## config.mk

```make
export PLATFORM = asap7
export DESIGN_NAME = mem_wait_ctrl_flat
export DESIGN_NICKNAME = d
export VERILOG_FILES = /design/src/rtl/mem_wait_ctrl_pkg.sv /design/src/rtl/mem_wait_ctrl_if.sv /design/src/rtl/mem_region_decode.sv /design/src/rtl/mem_wait_ctrl.sv /design/src/flat_wrapper.sv
export SDC_FILE = /design/constraint.sdc
export NUM_CORES = 1
export LEC_CHECK = 0
export BUFFER_PORTS_ARGS = -buffer_cell BUFx2_ASAP7_75t_R
export CORE_MARGIN = 1.5
export CORE_UTILIZATION = 55
export CORNER = TC
export DETAILED_ROUTE_END_ITERATION = 8
export GPL_TIMING_DRIVEN = 0
export PLACE_DENSITY = 0.87
export SLEW_MARGIN = 15
export SYNTH_ARGS = -nofsm -noshare
export SYNTH_HDL_FRONTEND = slang
export SYNTH_SLANG_ARGS = --single-unit
```

## constraint.sdc

```tcl
# times in ps, capacitances in fF
create_clock -name clk -period 635 [get_ports clk]
set_input_delay 127 -clock clk [delete_from_list [all_inputs] [get_ports clk]]
set_output_delay 127 -clock clk [all_outputs]
set_load 5 [all_outputs]
```

## src/rtl/mem_wait_ctrl_pkg.sv

```systemverilog
// mem_wait_ctrl_pkg: shared FSM/region encodings and default address-map bases
// Holds the k-prefixed address-map constants used as parameter defaults by the
// controller and its region decoder.
package mem_wait_ctrl_pkg;
  localparam logic [7:0] k_io_base = 8'hD0;
  localparam logic [7:0] k_rom_base = 8'hE0;
  typedef enum logic [1:0] {ST_RUN, ST_ROM_WAIT, ST_IO_WAIT, ST_IO_DONE} state_t;
  typedef enum logic [1:0] {RGN_RAM, RGN_ROM, RGN_IO} region_t;
endpackage

```

## src/rtl/mem_wait_ctrl_if.sv

```systemverilog
// mem_wait_ctrl_if: CPU-side and memory/IO-side bus of the wait-state controller
// master : controller view (drives cpu_ready/cpu_data_i, mem strobe, io_req, bus_err)
// slave  : CPU core plus RAM/ROM/IO devices
interface mem_wait_ctrl_if;
  logic [15:0] cpu_address_next;
  logic        cpu_write_next;
  logic [7:0]  cpu_data_o_next;
  logic        cpu_ready;
  logic [7:0]  cpu_data_i;
  logic [15:0] mem_addr;
  logic        mem_we;
  logic [7:0]  mem_wdata;
  logic [7:0]  mem_rdata;
  logic [7:0]  rom_rdata;
  logic        io_req;
  logic        io_ack;
  logic [7:0]  io_rdata;
  logic        bus_err;
  modport master (
    input  cpu_address_next, cpu_write_next, cpu_data_o_next, mem_rdata, rom_rdata, io_ack, io_rdata,
    output cpu_ready, cpu_data_i, mem_addr, mem_we, mem_wdata, io_req, bus_err
  );
  modport slave (
    output cpu_address_next, cpu_write_next, cpu_data_o_next, mem_rdata, rom_rdata, io_ack, io_rdata,
    input  cpu_ready, cpu_data_i, mem_addr, mem_we, mem_wdata, io_req, bus_err
  );
endinterface

```

## src/rtl/mem_region_decode.sv

```systemverilog
// mem_region_decode: combinational address -> region classifier (IO > ROM > RAM)
// addr_hi : address[15:12]
// region  : RGN_IO for the 4 KB IO_BASE page, RGN_ROM for the 8 KB ROM_BASE window, else RGN_RAM
module mem_region_decode
  import mem_wait_ctrl_pkg::*;
#(
  parameter logic [7:0] IO_BASE = k_io_base,
  parameter logic [7:0] ROM_BASE = k_rom_base
) (
  input  logic [3:0] addr_hi,
  output region_t    region
);
  always_comb region = addr_hi == IO_BASE[7:4] ? RGN_IO : addr_hi[3:1] == ROM_BASE[7:5] ? RGN_ROM : RGN_RAM;
endmodule

```

## src/rtl/mem_wait_ctrl.sv

```systemverilog
// mem_wait_ctrl: CPU bus wait-state controller for RAM, slow ROM and handshaked IO
// clk   : rising-edge clock
// reset : asynchronous active-low reset
// bus   : mem_wait_ctrl_if.master (CPU next-cycle request, ready/data back, RAM/ROM strobe, IO handshake)
// Optional: define MEM_WAIT_TIMEOUT_EN to abort IO accesses after IO_TIMEOUT unacknowledged cycles
// (io_req drops, bus_err pulses in the following cycle, read data 8'hFF).
module mem_wait_ctrl
  import mem_wait_ctrl_pkg::*;
#(
  parameter int ROM_WAIT = 1,
  parameter int IO_TIMEOUT = 15,
  parameter logic [7:0] IO_BASE = k_io_base,
  parameter logic [7:0] ROM_BASE = k_rom_base
) (
  input logic clk,
  input logic reset,
  mem_wait_ctrl_if.master bus
);
  state_t state, state_nx;
  region_t region, region_dec;
  logic [2:0] wait_cnt, wait_cnt_nx;
  logic [7:0] io_data, io_data_nx;
  logic ready, expire;
  if (ROM_WAIT < 0 || ROM_WAIT > 7 || IO_TIMEOUT < 1 || IO_TIMEOUT > 255) begin : g_param_err
    $error("mem_wait_ctrl: ROM_WAIT or IO_TIMEOUT out of range");
  end
  mem_region_decode #(.IO_BASE(IO_BASE), .ROM_BASE(ROM_BASE)) u_decode (
    .addr_hi(bus.cpu_address_next[15:12]),
    .region (region_dec)
  );
`ifdef MEM_WAIT_TIMEOUT_EN
  logic [7:0] to_cnt;
  // io_ack in the expiry cycle takes precedence over the abort
  assign expire = state == ST_IO_WAIT && !bus.io_ack && to_cnt == 8'(IO_TIMEOUT - 1);
  always_ff @(posedge clk or negedge reset)
    if (!reset) begin
      to_cnt <= '0;
      bus.bus_err <= 1'b0;
    end else begin
      to_cnt <= state == ST_IO_WAIT && !expire ? to_cnt + 8'd1 : 8'd0;
      bus.bus_err <= expire;
    end
`else
  assign expire = 1'b0;
  assign bus.bus_err = 1'b0;
`endif
  assign ready = state == ST_RUN || state == ST_IO_DONE;
  assign bus.cpu_ready = ready;
  assign bus.io_req = state == ST_IO_WAIT;
  assign bus.cpu_data_i = region == RGN_IO ? io_data : region == RGN_ROM ? bus.rom_rdata : bus.mem_rdata;
  always_ff @(posedge clk or negedge reset)
    if (!reset) begin
      state <= ST_RUN;
      region <= RGN_RAM;
      wait_cnt <= '0;
      io_data <= 8'hFF;
      bus.mem_addr <= '0;
      bus.mem_we <= 1'b0;
      bus.mem_wdata <= '0;
    end else begin
      state <= state_nx;
      wait_cnt <= wait_cnt_nx;
      io_data <= io_data_nx;
      if (ready) begin
        region <= region_dec;
        bus.mem_addr <= bus.cpu_address_next;
        bus.mem_we <= bus.cpu_write_next && region_dec != RGN_IO;
        bus.mem_wdata <= bus.cpu_data_o_next;
      end
    end
  // IO_DONE has cpu_ready=1, so it dispatches the next access exactly like RUN
  always_comb begin
    state_nx = state;
    wait_cnt_nx = '0;
    io_data_nx = io_data;
    if (ready) begin
      state_nx = region_dec == RGN_IO ? ST_IO_WAIT :
                 region_dec == RGN_ROM && !bus.cpu_write_next && ROM_WAIT > 0 ? ST_ROM_WAIT : ST_RUN;
      wait_cnt_nx = 3'(ROM_WAIT - 1);
    end else if (state == ST_ROM_WAIT) begin
      state_nx = wait_cnt == 3'd0 ? ST_RUN : ST_ROM_WAIT;
      wait_cnt_nx = wait_cnt == 3'd0 ? 3'd0 : wait_cnt - 3'd1;
    end else if (bus.io_ack || expire) begin
      state_nx = ST_IO_DONE;
      io_data_nx = bus.io_ack ? bus.io_rdata : 8'hFF;
    end
  end
endmodule

```

## src/flat_wrapper.sv

```systemverilog
// flat-port wrapper written by rule: the top's interface ports become plain ports
module mem_wait_ctrl_flat import mem_wait_ctrl_pkg::*;
#(
  parameter int ROM_WAIT = 1,
  parameter int IO_TIMEOUT = 15,
  parameter logic [7:0] IO_BASE = k_io_base,
  parameter logic [7:0] ROM_BASE = k_rom_base
)
  (clk, reset, bus_cpu_address_next, bus_cpu_write_next, bus_cpu_data_o_next, bus_mem_rdata, bus_rom_rdata, bus_io_ack, bus_io_rdata, bus_cpu_ready, bus_cpu_data_i, bus_mem_addr, bus_mem_we, bus_mem_wdata, bus_io_req, bus_bus_err);
  mem_wait_ctrl_if bus_i ();
  input logic clk;
  input logic reset;
  input wire logic [$bits(bus_i.cpu_address_next)-1:0] bus_cpu_address_next;
  input wire logic [$bits(bus_i.cpu_write_next)-1:0] bus_cpu_write_next;
  input wire logic [$bits(bus_i.cpu_data_o_next)-1:0] bus_cpu_data_o_next;
  input wire logic [$bits(bus_i.mem_rdata)-1:0] bus_mem_rdata;
  input wire logic [$bits(bus_i.rom_rdata)-1:0] bus_rom_rdata;
  input wire logic [$bits(bus_i.io_ack)-1:0] bus_io_ack;
  input wire logic [$bits(bus_i.io_rdata)-1:0] bus_io_rdata;
  output wire logic [$bits(bus_i.cpu_ready)-1:0] bus_cpu_ready;
  output wire logic [$bits(bus_i.cpu_data_i)-1:0] bus_cpu_data_i;
  output wire logic [$bits(bus_i.mem_addr)-1:0] bus_mem_addr;
  output wire logic [$bits(bus_i.mem_we)-1:0] bus_mem_we;
  output wire logic [$bits(bus_i.mem_wdata)-1:0] bus_mem_wdata;
  output wire logic [$bits(bus_i.io_req)-1:0] bus_io_req;
  output wire logic [$bits(bus_i.bus_err)-1:0] bus_bus_err;
  assign bus_i.cpu_address_next = bus_cpu_address_next;
  assign bus_i.cpu_write_next = bus_cpu_write_next;
  assign bus_i.cpu_data_o_next = bus_cpu_data_o_next;
  assign bus_i.mem_rdata = bus_mem_rdata;
  assign bus_i.rom_rdata = bus_rom_rdata;
  assign bus_i.io_ack = bus_io_ack;
  assign bus_i.io_rdata = bus_io_rdata;
  assign bus_cpu_ready = bus_i.cpu_ready;
  assign bus_cpu_data_i = bus_i.cpu_data_i;
  assign bus_mem_addr = bus_i.mem_addr;
  assign bus_mem_we = bus_i.mem_we;
  assign bus_mem_wdata = bus_i.mem_wdata;
  assign bus_io_req = bus_i.io_req;
  assign bus_bus_err = bus_i.bus_err;
  mem_wait_ctrl #(.ROM_WAIT(ROM_WAIT), .IO_TIMEOUT(IO_TIMEOUT), .IO_BASE(IO_BASE), .ROM_BASE(ROM_BASE)) u_core (.clk(clk), .reset(reset), .bus(bus_i));
endmodule
```

==> impl_metrics.toml <==
[worst_setup_path]
cp.depth = 5
crit_required_ps = 508
setup.worst_path.start = "u_core.region[0]"
crit_fanout = 10
cp-endpoint = "bus_cpu_data_i[2]"
worstSetupPathType = "reg2out"
critPathLaunchType = "flop"
rrSetupSlack_ps = 393
cp_top_family = "buffers and inverters"
worst-endpoint-arrival_ps = 316
crit_top_cell = "BUFx2"
timing.rr.end = "u_core.bus.mem_addr[7]"
worstPathCellList = "INVx1, BUFx2, OA211x2, AO21x1, BUFx2"
cp_slowest_stage_delay_ps = 85
slowest_stage = "DFFASRHQNx1"
r2r_start = "u_core.state[1]"
cp_num_buf_inv = 3
r2r_cells = 6
endpoint_kind = "primary output"

[clock_network]
cts.sinks = 40
cts_hold_buf = 0
cts-resized-gates = 0
path_clk_slew_ps = 36
cts_buffers = 5
htree_levels = 2
clockBufferDepth = 2
insertion_delay_ps = 51
root_buffer = "BUFx2"
postCtsSetupBuffers = 0
cts_tree = "done"

[synth]
synth-seq-area-share = 0.4858
syn_area_sq_um = 31.22
avgSynthCellArea_sq_um = 0.1425
synth_seq_cells = 40
postSynthCellCount = 219
yosysWarnings = 1
synth_cell_types = 26

[sta]
worst_slack_ps = 191.6
worstMarginPinSlew_ps = 189.3
setup_viol = 0
hold_violations = 0
timing.final.crit_share = 0.6983
tns_ps = 0
maxSlewHeadroom = 0.4083
maxSlewViolCount = 0
fin_crit_ps = 443.4
fmax_ghz = 2.255
rsz0062_at_grt = "no"
skew_ps = 4.634

[drt]
dr.pass1.iters = 2
drc = 0
drt-initial-drc-count = 38
totalWireLength_microns = 662
wl_per_cell_microns = 1.631
vias = 2337
ant_nets = 0
via_per_inst = 5.756

[grt]
grt-ovfl-total = 0
grt_pass1_wl_mm = 1.049
grt_pass1_vias = 2250
grtUsageTotal = 0.07385
grt_max_degree = 41

[power]
p_leak_nw = 27.08
powerDensity_nw_per_um2 = 10230
ir_worst_vdd_mv = 2.141

[die]
ios = 88
die-area_sq_um = 110.9
row_count = 27
die_w_microns = 10.53
start_util = 0.5705
dieHeight_microns = 10.53
design.core.area_sq_um = 54.72

[placed_design]
preCtsSetupSlack_ps = 254.9
portBuffers = 86
dp_hpwl_microns = 543.5
gp_congestion = 0.5174

[cells_and_area]
fillers = 292
syn_to_final_growth_pct = 32.79
multi_input_area_sq_um = 13.19
drive_gt1_frac = 0.4943
antenna-diode-count = 0
fin_nets = 403
regArea_sq_um = 15.16

[worst_hold_path]
hold_path_class = "reg2reg"
whs_path_depth = 1

[run_status]
status = "completed"

[run]
drv_cap = 0
==> layer usage <==
layer / wire length [microns] / GRT usage / vias up
M6: 0 / 0 / 0
M1: - / - / 924
M4: 71 / 0.03724 / 49
M5: 50 / 0.03588 / 0
M3: 300 / 0.1417 / 162
M7: 0 / 0 / -
M2: 239 / 0.1483 / 1202
==> synth_stat cells <==
master       number  area [sq um]
NAND3x1           1        0.1604
NAND2x1           2        0.1750
AND3x1            2        0.1750
BUFx6f            2        0.2916
DFFASRHQNx1      40         15.16
OA31x2            6         1.312
OR2x2             2        0.1750
AO21x1           35         3.062
AND4x1            7        0.7144
INVx2             1       0.05832
BUFx3             1       0.08748
OR3x1             3        0.2624
OR4x1             3        0.3062
BUFx2             8        0.5832
OA211x2           3        0.3499
AND2x2           47         4.112
TIELOx1           1       0.04374
XOR2x2            1        0.1604
AO211x2           6         1.400
OA21x2            2        0.2041
AND5x1            1        0.1166
INVx1            40         1.750
TIEHIx1           1       0.04374
OAI21x1           2        0.2333
XNOR2x2           1        0.1604
AOI21x1           1        0.1166
==> cell families after synthesis <==
logic type	after synthesis	share of synthesized area
XOR/XNOR	2	0.01028
AND/OR/NAND/NOR	68	0.1985
AO/OA/AOI/OAI	55	0.2139
other	2	0.002802
flip-flops	40	0.4858
buffers and inverters	52	0.08874
==> layout make-up <==
class,instances,share of cell area
repair buffers,86,0.1512
multi-input cells,125,0.3183
plain buffers,11,0.02321
flip-flops and latches,40,0.3658
tie cells,41,0.04326
well taps,54,0.03799
inverters,41,0.04362
clock buffers,8,0.01653
==> report_power, final <==
part           total [mW]  internal (mW)  switching (mW)
clock              0.0387         0.0163          0.0224
sequential          0.130          0.119          0.0112
combinational       0.255          0.109           0.146
total               0.424          0.244           0.180
==> flip-flops by register name, indices dropped and copies added (netlist names) <==
name	flops
u_core.bus.mem_addr	16
u_core.bus.mem_wdata	8
u_core.bus.mem_we	1
u_core.io_data	8
u_core.region	2
u_core.state	2
u_core.wait_cnt	3
==> through the flow <==
stage | utilization | hold slack, ps | area (sq um) | power (mW) | cells
floorplan | - | 66.06 | 32.92 | 0.3291 | 258
global placement | 0.7450 | 67.36 | 40.77 | 0.3857 | 398
detailed placement | 0.7450 | 68.39 | 40.77 | 0.3888 | 398
CTS | 0.7575 | 66.27 | 41.45 | 0.4258 | 406
global route | 0.7575 | 68.39 | 41.45 | 0.4393 | 406
finish | 0.7575 | 66.88 | 41.45 | 0.4241 | 406
==> worst min-delay path by stage <==
| stage | slack (ps) | start | to |
|---|---|---|---|
| 6_report | 67 | u_core.wait_cnt[0] | u_core.wait_cnt[2] |
| 5_1_grt | 68 | u_core.wait_cnt[0] | u_core.wait_cnt[2] |
| 4_1_cts | 66 | u_core.wait_cnt[0] | u_core.wait_cnt[2] |
| 3_5_place_dp | 68 | u_core.wait_cnt[0] | u_core.wait_cnt[2] |
| 3_3_place_gp | 67 | u_core.wait_cnt[0] | u_core.wait_cnt[2] |
| 2_1_floorplan | 66 | u_core.wait_cnt[1] | u_core.wait_cnt[2] |
==> placed cells by master, fill, tap and decap left out, types with 6 or more instances in the layout <==
cell type      n
TIEHIx1       40
DFFASRHQNx1   40
OA31x2         6
BUFx2        101
AND4x1         7
INVx1         40
AO211x2        6
AO21x1        35
AND2x2        47
==> worst register-to-register path, delay by kind of cell, from the launching register on <==
family          cells  stage delay [ps]
compound gates      1               16
xor+xnor            1               31
buf+inv             3               86
flops               1               65
simple gates        1               28
(Power assumes the default switching activity.)
